`src/rtl/spi_xfer_sched.sv`:
```
// spi_xfer_sched: arbitrates two transfer requesters onto one SPI byte shift
// engine, walking TX/RX buffers and driving the matching chip select.
module spi_xfer_sched #(
  parameter int unsigned BUF_AW = 9
) (
  input  logic              FastClk,
  input  logic              Reset,
  input  logic              Req0Start,
  input  logic              Req1Start,
  input  logic [BUF_AW-1:0] Req0Len,
  input  logic [BUF_AW-1:0] Req1Len,
  input  logic [1:0]        Req0Dev,
  input  logic [1:0]        Req1Dev,
  input  logic [1:0]        Req0Mode,
  input  logic [1:0]        Req1Mode,
  input  logic              Req0Abort,
  output logic              Busy,
  output logic              Owner,
  output logic [1:0]        Done,
  output logic              Aborted,
  output logic [BUF_AW-1:0] TxAddr,
  input  logic [7:0]        TxData,
  output logic [BUF_AW-1:0] RxAddr,
  output logic [7:0]        RxData,
  output logic              RxWe,
  output logic              ShiftStart,
  output logic [7:0]        ShiftOut,
  input  logic [7:0]        ShiftIn,
  input  logic              ShiftDone,
  output logic              nFlashSel,
  output logic              nMCUSel,
  output logic              nTFSel
);

  localparam logic [1:0] MODE_WR = 2'd0;
  localparam logic [1:0] MODE_RD = 2'd1;

  typedef enum logic [2:0] {
    IDLE  = 3'd0,
    SEL   = 3'd1,
    FETCH = 3'd2,
    SHIFT = 3'd3,
    STORE = 3'd4,
    DESEL = 3'd5
  } state_t;

  state_t            r_state, w_state_nx;
  logic              r_pend0, w_pend0_nx;
  logic              r_pend1, w_pend1_nx;
  logic              r_last, w_last_nx;
  logic              r_owner, w_owner_nx;
  logic [BUF_AW-1:0] r_len, w_len_nx;
  logic [BUF_AW-1:0] r_cnt, w_cnt_nx;
  logic [1:0]        r_mode, w_mode_nx;
  logic              r_abort, w_abort_nx;
  logic              r_busy, w_busy_nx;
  logic [1:0]        r_done, w_done_nx;
  logic              r_aborted, w_aborted_nx;
  logic              r_rx_we, w_rx_we_nx;
  logic [BUF_AW-1:0] r_rx_addr, w_rx_addr_nx;
  logic [7:0]        r_rx_data, w_rx_data_nx;
  logic              r_shift_start, w_shift_start_nx;
  logic [2:0]        r_sel_n, w_sel_n_nx;  // {TF, MCU, Flash}, active low

  logic              w_active;
  logic              w_idle_abort;
  logic              w_pend0_eff;
  logic              w_grant0;
  logic              w_grant1;
  logic              w_abort_req;
  logic              w_abort_any;
  logic [BUF_AW-1:0] w_req_len;
  logic [1:0]        w_req_dev;
  logic [1:0]        w_req_mode;

  // One-hot active-low select for a device code; code 0 selects nothing.
  function automatic logic [2:0] sel_decode(input logic [1:0] dev);
    logic [2:0] sel_n;
    case (dev)
      2'd1:    sel_n = 3'b110;
      2'd2:    sel_n = 3'b101;
      2'd3:    sel_n = 3'b011;
      default: sel_n = 3'b111;
    endcase
    return sel_n;
  endfunction

  // Arbitration: an abort seen in IDLE kills a pending request 0 before it
  // can be granted; on contention the requester not served last wins.
  assign w_active     = (r_state != IDLE);
  assign w_idle_abort = ~w_active & Req0Abort;
  assign w_pend0_eff  = r_pend0 & ~w_idle_abort;
  assign w_grant0     = ~w_active & w_pend0_eff & (~r_pend1 | r_last);
  assign w_grant1     = ~w_active & r_pend1 & (~w_pend0_eff | ~r_last);
  assign w_abort_req  = Req0Abort & ~r_owner & w_active;
  assign w_abort_any  = r_abort | w_abort_req;
  assign w_req_len    = w_grant1 ? Req1Len  : Req0Len;
  assign w_req_dev    = w_grant1 ? Req1Dev  : Req0Dev;
  assign w_req_mode   = w_grant1 ? Req1Mode : Req0Mode;

  // State and output registers.
  always_ff @(posedge FastClk) begin
    if (Reset) begin
      r_state       <= IDLE;
      r_pend0       <= 1'b0;
      r_pend1       <= 1'b0;
      r_last        <= 1'b1;
      r_owner       <= 1'b0;
      r_len         <= '0;
      r_cnt         <= '0;
      r_mode        <= MODE_WR;
      r_abort       <= 1'b0;
      r_busy        <= 1'b0;
      r_done        <= 2'b00;
      r_aborted     <= 1'b0;
      r_rx_we       <= 1'b0;
      r_rx_addr     <= '0;
      r_rx_data     <= 8'h00;
      r_shift_start <= 1'b0;
      r_sel_n       <= 3'b111;
    end else begin
      r_state       <= w_state_nx;
      r_pend0       <= w_pend0_nx;
      r_pend1       <= w_pend1_nx;
      r_last        <= w_last_nx;
      r_owner       <= w_owner_nx;
      r_len         <= w_len_nx;
      r_cnt         <= w_cnt_nx;
      r_mode        <= w_mode_nx;
      r_abort       <= w_abort_nx;
      r_busy        <= w_busy_nx;
      r_done        <= w_done_nx;
      r_aborted     <= w_aborted_nx;
      r_rx_we       <= w_rx_we_nx;
      r_rx_addr     <= w_rx_addr_nx;
      r_rx_data     <= w_rx_data_nx;
      r_shift_start <= w_shift_start_nx;
      r_sel_n       <= w_sel_n_nx;
    end
  end

  // Next-state, pending-flag and registered-output logic.
  always_comb begin
    w_state_nx       = r_state;
    w_last_nx        = r_last;
    w_owner_nx       = r_owner;
    w_len_nx         = r_len;
    w_cnt_nx         = r_cnt;
    w_mode_nx        = r_mode;
    w_abort_nx       = w_abort_any;
    w_busy_nx        = r_busy;
    w_done_nx        = 2'b00;
    w_aborted_nx     = 1'b0;
    w_rx_we_nx       = 1'b0;
    w_rx_addr_nx     = r_rx_addr;
    w_rx_data_nx     = r_rx_data;
    w_shift_start_nx = 1'b0;
    w_sel_n_nx       = r_sel_n;

    // A Start for a requester that is already pending or being served is dropped.
    w_pend0_nx = r_pend0 | (Req0Start & ~(w_active & ~r_owner));
    w_pend1_nx = r_pend1 | (Req1Start & ~(w_active & r_owner));
    if (w_grant0 || w_idle_abort) w_pend0_nx = 1'b0;
    if (w_grant1)                 w_pend1_nx = 1'b0;

    case (r_state)
      IDLE: begin
        w_abort_nx = 1'b0;
        if (w_grant0 || w_grant1) begin
          w_owner_nx = w_grant1;
          w_last_nx  = w_grant1;
          w_len_nx   = w_req_len;
          w_mode_nx  = w_req_mode;
          w_cnt_nx   = '0;
          w_busy_nx  = 1'b1;
          w_sel_n_nx = sel_decode(w_req_dev);
          w_state_nx = SEL;
        end
      end
      SEL: begin
        w_state_nx = FETCH;
      end
      FETCH: begin
        w_shift_start_nx = 1'b1;
        w_state_nx       = SHIFT;
      end
      SHIFT: begin
        if (ShiftDone) begin
          w_rx_we_nx   = (r_mode != MODE_WR);
          w_rx_addr_nx = r_cnt;
          w_rx_data_nx = ShiftIn;
          w_state_nx   = STORE;
        end
      end
      STORE: begin
        if ((r_cnt == r_len) || w_abort_any) begin
          w_state_nx = DESEL;
        end else begin
          w_cnt_nx   = r_cnt + BUF_AW'(1);
          w_state_nx = FETCH;
        end
      end
      DESEL: begin
        w_done_nx[r_owner] = 1'b1;
        w_aborted_nx       = ~r_owner & w_abort_any;
        w_abort_nx         = 1'b0;
        w_busy_nx          = 1'b0;
        w_sel_n_nx         = 3'b111;
        w_state_nx         = IDLE;
      end
      default: begin
        w_busy_nx  = 1'b0;
        w_sel_n_nx = 3'b111;
        w_state_nx = IDLE;
      end
    endcase
  end

  // TxData lands one cycle after TxAddr, i.e. in the first SHIFT cycle, so
  // ShiftOut passes it straight through to line up with ShiftStart.
  assign ShiftOut   = (r_mode == MODE_RD) ? 8'hFF : TxData;

  assign Busy       = r_busy;
  assign Owner      = r_owner;
  assign Done       = r_done;
  assign Aborted    = r_aborted;
  assign TxAddr     = r_cnt;
  assign RxAddr     = r_rx_addr;
  assign RxData     = r_rx_data;
  assign RxWe       = r_rx_we;
  assign ShiftStart = r_shift_start;
  assign nFlashSel  = r_sel_n[0];
  assign nMCUSel    = r_sel_n[1];
  assign nTFSel     = r_sel_n[2];

endmodule
```
`config.mk`:
```
export PLATFORM = asap7
export DESIGN_NAME = spi_xfer_sched
export DESIGN_NICKNAME = d
export VERILOG_FILES = /design/src/rtl/spi_xfer_sched.sv
export SDC_FILE = /design/constraint.sdc
export NUM_CORES = 1
export LEC_CHECK = 0
export BUFFER_PORTS_ARGS = -buffer_cell BUFx2_ASAP7_75t_R
export CELL_PAD_IN_SITES_DETAIL_PLACEMENT = 0
export CELL_PAD_IN_SITES_GLOBAL_PLACEMENT = 1
export CORE_MARGIN = 0.75
export CORE_UTILIZATION = 40
export CORNER = WC
export CTS_BUF_LIST = BUFx8_ASAP7_75t_R BUFx16f_ASAP7_75t_R
export CTS_CLUSTER_SIZE = 10
export DETAILED_ROUTE_END_ITERATION = 10
export MAX_ROUTING_LAYER = M5
export PLACE_DENSITY_LB_ADDON = 0.3
export REMOVE_ABC_BUFFERS = 1
export SYNTH_ARGS = -nofsm -noshare
export SYNTH_HDL_FRONTEND = slang
export SYNTH_SLANG_ARGS = --single-unit
```
`constraint.sdc`:
```
# times in ps, capacitances in fF
create_clock -name FastClk -period 457 [get_ports FastClk]
set_clock_uncertainty 5 [all_clocks]
set_input_delay 45.7 -clock FastClk [delete_from_list [all_inputs] [get_ports FastClk]]
set_output_delay 45.7 -clock FastClk [all_outputs]
set_load 5 [all_outputs]
```
==> summary.log, run 1 <==
INFO  sta            setup_tns=0ps
INFO  clock_network  cts.htree.levels=2
INFO  layout         syn_to_final_growth=16.7%
INFO  clock_network  cts-resized-gates=0
INFO  detailed_routing m3_length=324µm
INFO  detailed_routing number_of_nets_with_antenna_violations_after_detailed_routing=0
INFO  worst_setup_path critPathArrivalTime=473ps
INFO  floorplanning  die_y_extent=11.8µm
INFO  layout         drive_above_1_share=52.8%
INFO  placed_design  routabilityCongestion=0.615
INFO  sta            hold_ws=3.63ps
INFO  power          vdd.ir_drop.worst=0.00232V
INFO  global_route   grt_first_pass_wirelength=1.24mm
INFO  floorplanning  placeableCoreArea=102µm²
INFO  sta            setup_viol_count_final=0
INFO  worst_setup_path timing.critical_path.required=502ps
INFO  layout         layoutNonFillerInstCount=487
INFO  power          cellLeakagePower=674nW
INFO  layout         final_cell_area=49.3µm²
INFO  detailed_routing routed-via-count=3006
INFO  sta            maxSlewViolCount=0
INFO  clock_network  clkTransAtPathRegs=28ps
INFO  layout         sequential_cell_area=15.7µm²
INFO  clock_network  tritoncts=done
INFO  worst_hold_path worstHoldPathType=input port to flip-flop
INFO  worst_setup_path critical_path.max_fanout=8
INFO  layout         finalNetCount=461
INFO  outcome        run_status=finished clean
INFO  placed_design  post_dp_cell_area=48.2µm²
INFO  placed_design  dp_slack=29.0ps
INFO  clock_network  cts_num_sinks=54
INFO  floorplanning  dieArea=139µm²
INFO  synthesis      yosys_warnings=1
INFO  detailed_routing detail_route.wl_per_cell=1.59µm
INFO  global_route   grt_util_all_layers=8.82%
INFO  layout         finish.utilization=48.1%
INFO  worst_setup_path rr_startpoint=r_state[1]
INFO  placed_design  port_buffers=91
INFO  detailed_routing m4RoutedLength=67µm
INFO  synthesis      synth_cell_type_count=30
INFO  layout         multi_input_comb_area=20.5µm²
INFO  clock_network  post_cts_hold_buffer_count=0
INFO  power          design_power_total=0.394mW
INFO  detailed_routing top_layer=M5
INFO  global_route   number_of_global_route_vias_before_repair=2841
INFO  global_route   grt_remaining_overflow=0
INFO  clock_network  cts.root.buffer_cell=BUFx8_ASAP7_75t_R
INFO  synthesis      yosys_register_bits=54
INFO  detailed_routing post-route-drc-count=0
INFO  layout         insertedDiodeCount=0
INFO  job            drv.max_cap_violation_count=0
INFO  floorplanning  die-width=11.8µm
INFO  synthesis      ys_dominant_reg_cell=DFFHQNx1_ASAP7_75t_R
INFO  clock_network  insertion_delay=71ps
INFO  floorplanning  floorplan.rows=37
INFO  clock_network  numCtsBuffers=5
INFO  worst_setup_path crit_start=r_state[1]
INFO  layout         number_of_fill_cells_in_the_layout=582
INFO  sta            relative_max_transition_margin=49.9%
INFO  power          power_per_cell_area=7990nW/µm²
INFO  sta            maxClockFrequency=2340MHz
INFO  clock_network  postCtsSetupRepairBufs=0
INFO  detailed_routing initialDrtViolationCount=61
INFO  synthesis      average_instance_area_after_synthesis=0.120µm²
INFO  sta            tightestPinTransition=160ps
INFO  floorplanning  top_level_ports=92
INFO  sta            period_share=93.6%
INFO  detailed_routing route.detailed.vias_per_inst=6.17
INFO  placed_design  place.detailed.instances=480
INFO  synthesis      mappedNetlistArea=42.3µm²
INFO  sta            post-route-min-period=428ps
INFO  sta            rsz_0062_raised_after_global_routing=no
INFO  sta            hold_viol=0
INFO  worst_setup_path timing_worst_setup_path_type=flip-flop to flip-flop
INFO  synthesis      async_reset_ff_share=0%
INFO  detailed_routing wl_final=775µm
INFO  placed_design  dp.final_hpwl=587µm
INFO  synthesis      synth_sequential_area_ratio=37.3%
INFO  worst_setup_path r2r_slack=29ps
INFO  detailed_routing m2_length=338µm
INFO  floorplanning  effective_utilization_at_floorplan=41.2%
INFO  sta            layout_setup_ws=29.4ps
INFO  worst_setup_path cp-start-kind=flip-flop
INFO  worst_hold_path holdCritStartpoint=Reset
INFO  clock_network  ctsLongestPathBuffers=2
INFO  detailed_routing drt_pre_antenna_iters=4
INFO  global_route   grt_max_degree=32
INFO  worst_setup_path cp-end-kind=flip-flop
INFO  synthesis      netlist_instances=352
## critical path, cell delays in order, from the launching register on
cell and delay [ps]:
DFFHQNx1_ASAP7_75t_R 110, AND3x2_ASAP7_75t_R 53, OAI21x1_ASAP7_75t_R 35, AO31x2_ASAP7_75t_R 66, OA21x2_ASAP7_75t_R 58, OR4x1_ASAP7_75t_R 35, AND4x1_ASAP7_75t_R 46
## metal layers
| metal | vias up | track usage (%) |
|---|---|---|
| M6 | 0 | - |
| M4 | 49 | 2.46 |
| M1 | 1250 | - |
| M7 | - | - |
| M3 | 171 | 12.3 |
| M5 | 0 | 2.67 |
| M2 | 1536 | 15.9 |
## final cells by class
type,instances,area share (%)
timing repair buffer,103,15.4
clock buffer,6,2.13
clock inverter,1,0.148
inverter,48,4.35
tap,74,4.38
multi-input combinational,201,41.6
sequential,54,31.9
## cell usage after synthesis (5+ instances only)
cell type | instances | area [µm²]
AND2x2_ASAP7_75t_R | 25 | 2.19
AND3x1_ASAP7_75t_R | 7 | 0.612
AND4x1_ASAP7_75t_R | 5 | 0.510
AO21x1_ASAP7_75t_R | 29 | 2.54
BUFx2_ASAP7_75t_R | 36 | 2.62
BUFx3_ASAP7_75t_R | 11 | 0.962
DFFHQNx1_ASAP7_75t_R | 54 | 15.7
INVx1_ASAP7_75t_R | 47 | 2.06
NAND2x1_ASAP7_75t_R | 29 | 2.54
NOR2x1_ASAP7_75t_R | 7 | 0.612
OA211x2_ASAP7_75t_R | 35 | 4.08
OA21x2_ASAP7_75t_R | 17 | 1.74
OR2x2_ASAP7_75t_R | 11 | 0.962
OR3x1_ASAP7_75t_R | 6 | 0.525
XNOR2x2_ASAP7_75t_R | 9 | 1.44
## power breakdown
part / switching (mW) / total (mW) / internal [mW]
clock: 0.0348 / 0.0706 / 0.0357
combinational: 0.0835 / 0.165 / 0.0806
sequential: 0.0153 / 0.159 / 0.143
## path summary, 6_finish.rpt
check               endpoint  depth (start not counted)
hold reg to reg   r_sel_n[2]                          2
setup reg to reg   TxAddr[8]                          6
setup / recovery   TxAddr[8]                          6
hold / removal    r_sel_n[0]                          2
## layout by cell type (no fill, tap or decap), types with 5 or more instances in the layout
| cell type | instances |
|---|---|
| XNOR2x2_ASAP7_75t_R | 9 |
| AO21x1_ASAP7_75t_R | 28 |
| OR3x1_ASAP7_75t_R | 6 |
| AND3x1_ASAP7_75t_R | 7 |
| OA211x2_ASAP7_75t_R | 35 |
| INVx1_ASAP7_75t_R | 46 |
| NAND2x1_ASAP7_75t_R | 29 |
| BUFx8_ASAP7_75t_R | 6 |
| OR2x2_ASAP7_75t_R | 11 |
| DFFHQNx1_ASAP7_75t_R | 54 |
| OA21x2_ASAP7_75t_R | 17 |
| AND4x1_ASAP7_75t_R | 5 |
| BUFx2_ASAP7_75t_R | 100 |
| NOR2x1_ASAP7_75t_R | 7 |
| AND2x2_ASAP7_75t_R | 25 |
## state kept, by name (all words and copies together) (netlist names), 2 cells and up
register  flops
RxAddr        9
TxAddr        9
r_len         9
RxData        8
r_sel_n       3
r_state       3
Done          2
r_mode        2
## kinds of logic after synthesis
logic type | after synthesis | share of synthesized area [%]
compound gates | 92 | 23.4
flops | 54 | 37.3
buf+inv | 97 | 14.2
xor+xnor | 10 | 3.79
simple gates | 99 | 21.4
No activity file was read; power rests on OpenSTA's default activity.
==> run 2: changes to the inputs <==
- ABC_AREA: not set -> 1
==> run 2 against run 1 <==
Flip-flop and latch count unchanged; register-to-register slack worse by 7 ps; worst hold slack gained 1.2 ps; synthesized cell count down 1.1%; cell count up 6.2%; die area up 0.42%; non-clock buffer count increased by 4; cell area grew 5.6%; clock-buffer cell count shrank 1; setup slack got worse by 6.5 ps; combinational power is 33% higher; fmax is 1.5% lower; critical endpoint is now r_len[8]; largest power group unchanged.
==> summary.log, run 2 <==
INFO  worst_setup_path r2r_slack=23ps
INFO  outcome        run_status=finished clean
INFO  synthesis      ys_dominant_reg_cell=DFFHQNx1_ASAP7_75t_R
INFO  placed_design  port_buffers=91
INFO  floorplanning  top_level_ports=92
INFO  synthesis      mappedNetlistArea=42.5µm²
INFO  synthesis      netlist_instances=348
INFO  clock_network  cts.htree.levels=2
INFO  worst_setup_path critPathArrivalTime=480ps
INFO  worst_hold_path holdCritStartpoint=ShiftIn[4]
INFO  global_route   grt_remaining_overflow=0
INFO  clock_network  cts.root.buffer_cell=BUFx8_ASAP7_75t_R
INFO  sta            rsz_0062_raised_after_global_routing=no
INFO  worst_setup_path timing.critical_path.required=503ps
INFO  placed_design  post_dp_cell_area=51.0µm²
INFO  synthesis      synth_top_area_share=37.1%
INFO  floorplanning  dieArea=139µm²
INFO  detailed_routing drt_pre_antenna_iters=2
INFO  power          power_per_cell_area=8620nW/µm²
INFO  synthesis      post_synth_main_area_contributors=DFFHQNx1_ASAP7_75t_R, OA21x2_ASAP7_75t_R, AOI21x1_ASAP7_75t_R
INFO  synthesis      synth_largest_area_cell=DFFHQNx1_ASAP7_75t_R
INFO  detailed_routing number_of_nets_with_antenna_violations_after_detailed_routing=0
INFO  worst_setup_path critPathSlowestCell=DFFHQNx1_ASAP7_75t_R
INFO  synthesis      most_common_library_cells_after_synthesis=DFFHQNx1_ASAP7_75t_R, INVx1_ASAP7_75t_R, OA21x2_ASAP7_75t_R
INFO  detailed_routing wl_final=796µm
INFO  floorplanning  floorplan.rows=37
INFO  placed_design  dp.final_hpwl=619µm
INFO  power          cellLeakagePower=674nW
INFO  global_route   grt_util_all_layers=9.32%
INFO  job            drv.max_cap_violation_count=0
INFO  detailed_routing route.detailed.vias_per_inst=5.93
INFO  synthesis      synth_sequential_area_ratio=37.1%
INFO  synthesis      synth_cell_type_count=29
INFO  clock_network  tritoncts=done
INFO  synthesis      yosys.cell_count.top_type=DFFHQNx1_ASAP7_75t_R
INFO  floorplanning  placeableCoreArea=102µm²
INFO  clock_network  postCtsSetupRepairBufs=0
INFO  worst_setup_path cell_family_with_the_largest_share_of_critical_path_delay=simple AND/OR/NAND/NOR gates
INFO  layout         drive_above_1_share=43.8%
INFO  clock_network  numCtsBuffers=5
INFO  sta            tightestPinTransition=214ps
INFO  layout         final_cell_area=52.1µm²
INFO  worst_hold_path min_path_cells=2
INFO  worst_hold_path worstHoldPathType=input port to flip-flop
INFO  power          design_power_total=0.449mW
INFO  clock_network  post_cts_hold_buffer_count=0
INFO  layout         final_cell_mix=BUFx2_ASAP7_75t_R, DFFHQNx1_ASAP7_75t_R, INVx1_ASAP7_75t_R, OA21x2_ASAP7_75t_R, AO21x1_ASAP7_75t_R
INFO  worst_setup_path rr_startpoint=r_state[0]
INFO  worst_setup_path critical_path_cell_sequence=AND3x2, AOI21x1, NAND2x2, BUFx2, AND3x1, AO21x1, OA21x2
INFO  layout         layout_commonest_cell=BUFx2_ASAP7_75t_R
INFO  layout         finalNetCount=490
INFO  synthesis      yosys_warnings=1
INFO  power          vdd.ir_drop.worst=0.00313V
INFO  worst_setup_path crit-reg2reg-capture=r_len[8]
INFO  worst_setup_path timing_worst_setup_path_type=flip-flop to flip-flop
INFO  global_route   grt_first_pass_wirelength=1.30mm
INFO  worst_setup_path worst_path_largest_cell_delay=101ps
INFO  floorplanning  die-width=11.8µm
INFO  global_route   number_of_global_route_vias_before_repair=2967
INFO  layout         insertedDiodeCount=0
INFO  placed_design  routabilityCongestion=0.603
INFO  worst_setup_path critical_path.max_fanout=15
INFO  synthesis      async_reset_ff_share=0%
INFO  worst_setup_path cp-start-kind=flip-flop
INFO  detailed_routing detail_route.wl_per_cell=1.54µm
INFO  sta            maxClockFrequency=2300MHz
INFO  floorplanning  die_y_extent=11.8µm
INFO  layout         syn_to_final_growth=22.6%
INFO  clock_network  cts_num_sinks=54
INFO  synthesis      yosys_register_bits=54
INFO  sta            post-route-min-period=434ps
INFO  sta            hold_viol=0
INFO  floorplanning  effective_utilization_at_floorplan=41.4%
INFO  worst_setup_path worst-path-buf-inv=1
INFO  detailed_routing post-route-drc-count=0
INFO  global_route   grt_max_degree=33
INFO  worst_hold_path hold_path_end=RxData[4]
INFO  detailed_routing routed-via-count=3065
INFO  clock_network  ctsLongestPathBuffers=2
INFO  clock_network  clkTransAtPathRegs=28ps
INFO  worst_setup_path worst-r2r-cell-count=7
INFO  sta            period_share=95.0%
INFO  sta            relative_max_transition_margin=33.0%
INFO  sta            maxSlewViolCount=0
INFO  sta            setup_viol_count_final=0
INFO  worst_setup_path cp-end-kind=flip-flop
INFO  detailed_routing initialDrtViolationCount=34
INFO  clock_network  insertion_delay=70ps
INFO  synthesis      average_instance_area_after_synthesis=0.122µm²
## run 2: final cells by class
cell class | instances | area, µm²
Tap cell | 74 | 2.16
Sequential cell | 54 | 15.7
Clock buffer | 5 | 0.875
Inverter | 57 | 2.60
Fill cell | 568 | 50.4
Multi-Input combinational cell | 217 | 22.6
Clock inverter | 3 | 0.160
Timing Repair Buffer | 107 | 7.90
## run 2: worst register-to-register path, stage by stage (launching register included)
cell                  delay (ps)
DFFHQNx1_ASAP7_75t_R         101
AND3x2_ASAP7_75t_R            73
AOI21x1_ASAP7_75t_R           28
NAND2x2_ASAP7_75t_R           30
BUFx2_ASAP7_75t_R             69
AND3x1_ASAP7_75t_R            55
AO21x1_ASAP7_75t_R            24
OA21x2_ASAP7_75t_R            30
## run 2: kinds of logic after synthesis
family	count (synthesis)	share of synthesized area, %
compound gates	124	30.7
simple gates	83	18.7
buf+inv	77	9.72
flops	54	37.1
xor+xnor	10	3.84
## run 2: what timing repair did
| item | in CTS | in global routing |
|---|---|---|
| endpoints found under the setup margin | 0 | 22 |
| endpoints found under the hold margin | 0 | 0 |
| resized for setup | 0 | 1 |
## run 2: worst max-delay path by stage
stage	startpoint	to	slack, ps	depth (start not counted)
3_5_place_dp	r_state[0]	r_len[8]	5	7
2_1_floorplan	r_state[0]	r_sel_n[0]	-76	7
3_3_place_gp	r_state[0]	r_len[8]	12	7
5_1_grt	r_state[2]	RxAddr[2]	1	6
6_report	r_state[0]	r_len[8]	23	7
4_1_cts	r_state[0]	r_sel_n[0]	5	8
## run 2: per-stage QoR
step / setup slack, ps / setup TNS [ps] / utilization (%) / cells / hold WS [ps]
after global routing: 1.13 / 0 / 50.8 / 517 / 3.00
after floorplan: -76.1 / -582 / - / 328 / 32.0
after detailed placement: 5.41 / 0 / 49.8 / 509 / 83.4
final: 22.9 / 0 / 50.8 / 517 / 4.81
after global placement: 11.5 / 0 / 49.8 / 509 / 83.4
after CTS: 4.51 / 0 / 50.8 / 517 / 3.75
## run 2: report_power, final
part	switching (mW)	total, mW	internal, mW
registers	0.0147	0.164	0.149
logic	0.126	0.220	0.0937
clock network	0.0344	0.0651	0.0306
## run 2: metal layers
metal / track usage, % / vias to the layer above / routed length, µm
M5: 2.44 / 0 / 42
M1: - / 1311 / -
M3: 13.1 / 138 / 345
M2: 17.6 / 1564 / 355
M4: 1.95 / 52 / 53
M7: - / - / 0
M6: - / 0 / 0
==> run 3: changes to the inputs <==
==> constraint.sdc (replaced) <==
# times in ps, capacitances in fF
create_clock -name FastClk -period 457 [get_ports FastClk]
set_clock_uncertainty 5 [all_clocks]
set_input_delay 91.4 -clock FastClk [delete_from_list [all_inputs] [get_ports FastClk]]
set_output_delay 91.4 -clock FastClk [all_outputs]
set_load 5 [all_outputs]
==> run 3 against run 2 <==
Core utilization is 0.33 points higher; highest routed layer unchanged; critical path type unchanged; power is 3.9% higher; clock-buffer cell count is 2 higher; setup slack worse by 0.22 ps; critical path depth is 1 lower; register-to-register slack hardly changed.
==> summary.log, run 3 (synthesis gave the netlist of run 2 again) <==
INFO  outcome        run_status=finished clean
INFO  layout         final_cell_mix=BUFx2_ASAP7_75t_R, DFFHQNx1_ASAP7_75t_R, INVx1_ASAP7_75t_R, OA21x2_ASAP7_75t_R, AO21x1_ASAP7_75t_R
INFO  worst_setup_path crit_path_frequent_cell=INVx1_ASAP7_75t_R
INFO  worst_setup_path worst-path-buf-inv=3
INFO  worst_setup_path worst_path_largest_cell_delay=97ps
INFO  worst_setup_path cp-end-kind=flip-flop
INFO  detailed_routing wl_final=796µm
INFO  layout         drive_above_1_share=44.1%
INFO  detailed_routing detail_route.wl_per_cell=1.54µm
INFO  global_route   number_of_global_route_vias_before_repair=2942
INFO  worst_hold_path worstHoldPathType=input port to flip-flop
INFO  global_route   global_route.peak_usage_layer=M2
INFO  sta            hold_ws=50.7ps
INFO  detailed_routing post-route-drc-count=0
INFO  global_route   grt_remaining_overflow=0
INFO  worst_setup_path critPathSlowestCell=INVx1_ASAP7_75t_R
INFO  worst_hold_path min_path_cells=2
INFO  power          sw_power=0.176mW
INFO  worst_setup_path worst-r2r-cell-count=6
INFO  sta            period_share=95.0%
INFO  clock_network  tritoncts=done
INFO  detailed_routing route.detailed.vias_per_inst=5.94
INFO  global_route   grt_first_pass_wirelength=1.30mm
INFO  clock_network  postCtsSetupRepairBufs=0
INFO  power          power_per_cell_area=8900nW/µm²
INFO  job            drv.max_cap_violation_count=0
INFO  layout         finalNetCount=489
INFO  sta            maxSlewViolCount=0
INFO  sta            hold_viol=0
INFO  power          power_frac_comb=47.2%
INFO  worst_setup_path cp_num_cells=6
INFO  global_route   grtUsagem2=17.0%
INFO  sta            maxClockFrequency=2300MHz
INFO  worst_setup_path critPathArrivalTime=481ps
INFO  detailed_routing initialDrtViolationCount=37
INFO  layout         layoutNonFillerInstCount=516
INFO  floorplanning  effective_utilization_at_floorplan=41.4%
INFO  clock_network  ctsLongestPathBuffers=2
INFO  detailed_routing drt_pre_antenna_iters=3
INFO  floorplanning  placeableCoreArea=102µm²
INFO  layout         number_of_fill_cells_in_the_layout=611
INFO  layout         final_cell_area=52.4µm²
INFO  placed_design  dp.final_hpwl=621µm
INFO  placed_design  place.detailed.instances=508
INFO  worst_setup_path critical_path_cell_sequence=BUFx2, INVx1, NOR2x1, AND2x2, INVx1, OA21x2
INFO  power          switching_share=37.8%
INFO  layout         layout_commonest_cell=BUFx2_ASAP7_75t_R
INFO  global_route   use_m3=13.1%
INFO  power          power_report.internal_total=0.289mW
INFO  worst_setup_path timing.critical_path.required=503ps
INFO  sta            relative_max_transition_margin=33.6%
INFO  worst_setup_path cell_family_with_the_largest_share_of_critical_path_delay=buffers and inverters
INFO  power          cellLeakagePower=682nW
INFO  power          power_frac_seq=35.1%
INFO  clock_network  numCtsBuffers=5
INFO  global_route   grt_m4_use=1.80%
INFO  clock_network  cts.root.buffer_cell=BUFx8_ASAP7_75t_R
INFO  sta            rsz_0062_raised_after_global_routing=no
INFO  floorplanning  floorplan.rows=37
INFO  clock_network  insertion_delay=70ps
INFO  sta            setup_viol_count_final=0
INFO  placed_design  post_dp_cell_area=50.9µm²
INFO  clock_network  clkTransAtPathRegs=28ps
INFO  clock_network  cts.htree.levels=2
INFO  worst_setup_path critical_path.max_fanout=17
INFO  layout         insertedDiodeCount=0
INFO  global_route   grt_util_all_layers=9.23%
INFO  detailed_routing routed-via-count=3063
INFO  placed_design  port_buffers=91
INFO  placed_design  routabilityCongestion=0.598
INFO  clock_network  post_cts_hold_buffer_count=0
INFO  detailed_routing number_of_nets_with_antenna_violations_after_detailed_routing=0
INFO  global_route   grt_max_degree=33
INFO  clock_network  cts_num_sinks=54
INFO  sta            post-route-min-period=434ps
INFO  floorplanning  die_y_extent=11.8µm
INFO  worst_setup_path timing_worst_setup_path_type=flip-flop to flip-flop
INFO  floorplanning  dieArea=139µm²
INFO  sta            tightestPinTransition=212ps
INFO  floorplanning  top_level_ports=92
INFO  worst_setup_path cp-start-kind=flip-flop
INFO  power          clock_power_share=17.7%
INFO  power          vdd.ir_drop.worst=0.00277V
INFO  layout         syn_to_final_growth=23.3%
INFO  floorplanning  die-width=11.8µm
==> run 3: metrics by stage <==
stage,util (%),power [mW],TNS [ps],worst slack [ps]
floorplan,-,0.346,-582,-76.1
global placement,49.7,0.388,0,12.0
detailed placement,49.7,0.389,0,9.02
CTS,51.1,0.469,0,5.97
global route,51.1,0.484,0,2.54
finish,51.1,0.466,0,22.7
==> run 3: worst paths after layout <==
kind                                  from        end  slack [ps]
worst max-delay path            r_state[2]  RxAddr[6]          23
worst min-delay path            ShiftIn[5]  RxData[5]          51
worst max register to register  r_state[2]  RxAddr[6]          23
worst min register to register     r_pend1    r_pend0          95
==> run 3: what timing repair did <==
| action | in CTS | in global routing |
|---|---|---|
| setup endpoints to repair | 0 | 22 |
| resized for setup | 0 | 1 |
| endpoints found under the hold margin | 0 | 0 |
==> run 3: metal layers <==
layer / routed length, µm / share of wire [%] / up-vias
M1: - / - / 1310
M2: 362 / 45 / 1576
M7: 0 / 0 / -
M3: 341 / 43 / 128
M6: 0 / 0 / 0
M4: 46 / 5.8 / 49
M5: 46 / 5.8 / 0
==> run 3: layout make-up <==
type / instances / area [µm²] / area share [%]
inverters: 57 / 2.60 / 4.95
well taps: 74 / 2.16 / 4.12
flip-flops and latches: 54 / 15.7 / 30.1
clock inverters: 1 / 0.0583 / 0.111
clock buffers: 7 / 1.37 / 2.62
multi-input cells: 217 / 22.6 / 43.2
repair buffers: 106 / 7.84 / 15.0
==> run 3: power groups by stage <==
stage               logic, mW  clock network, mW  registers [mW]
floorplan               0.179                  0           0.167
global placement        0.220                  0           0.168
detailed placement      0.221                  0           0.168
CTS                     0.221             0.0840           0.164
global route            0.232             0.0873           0.165
finish                  0.220             0.0825           0.164
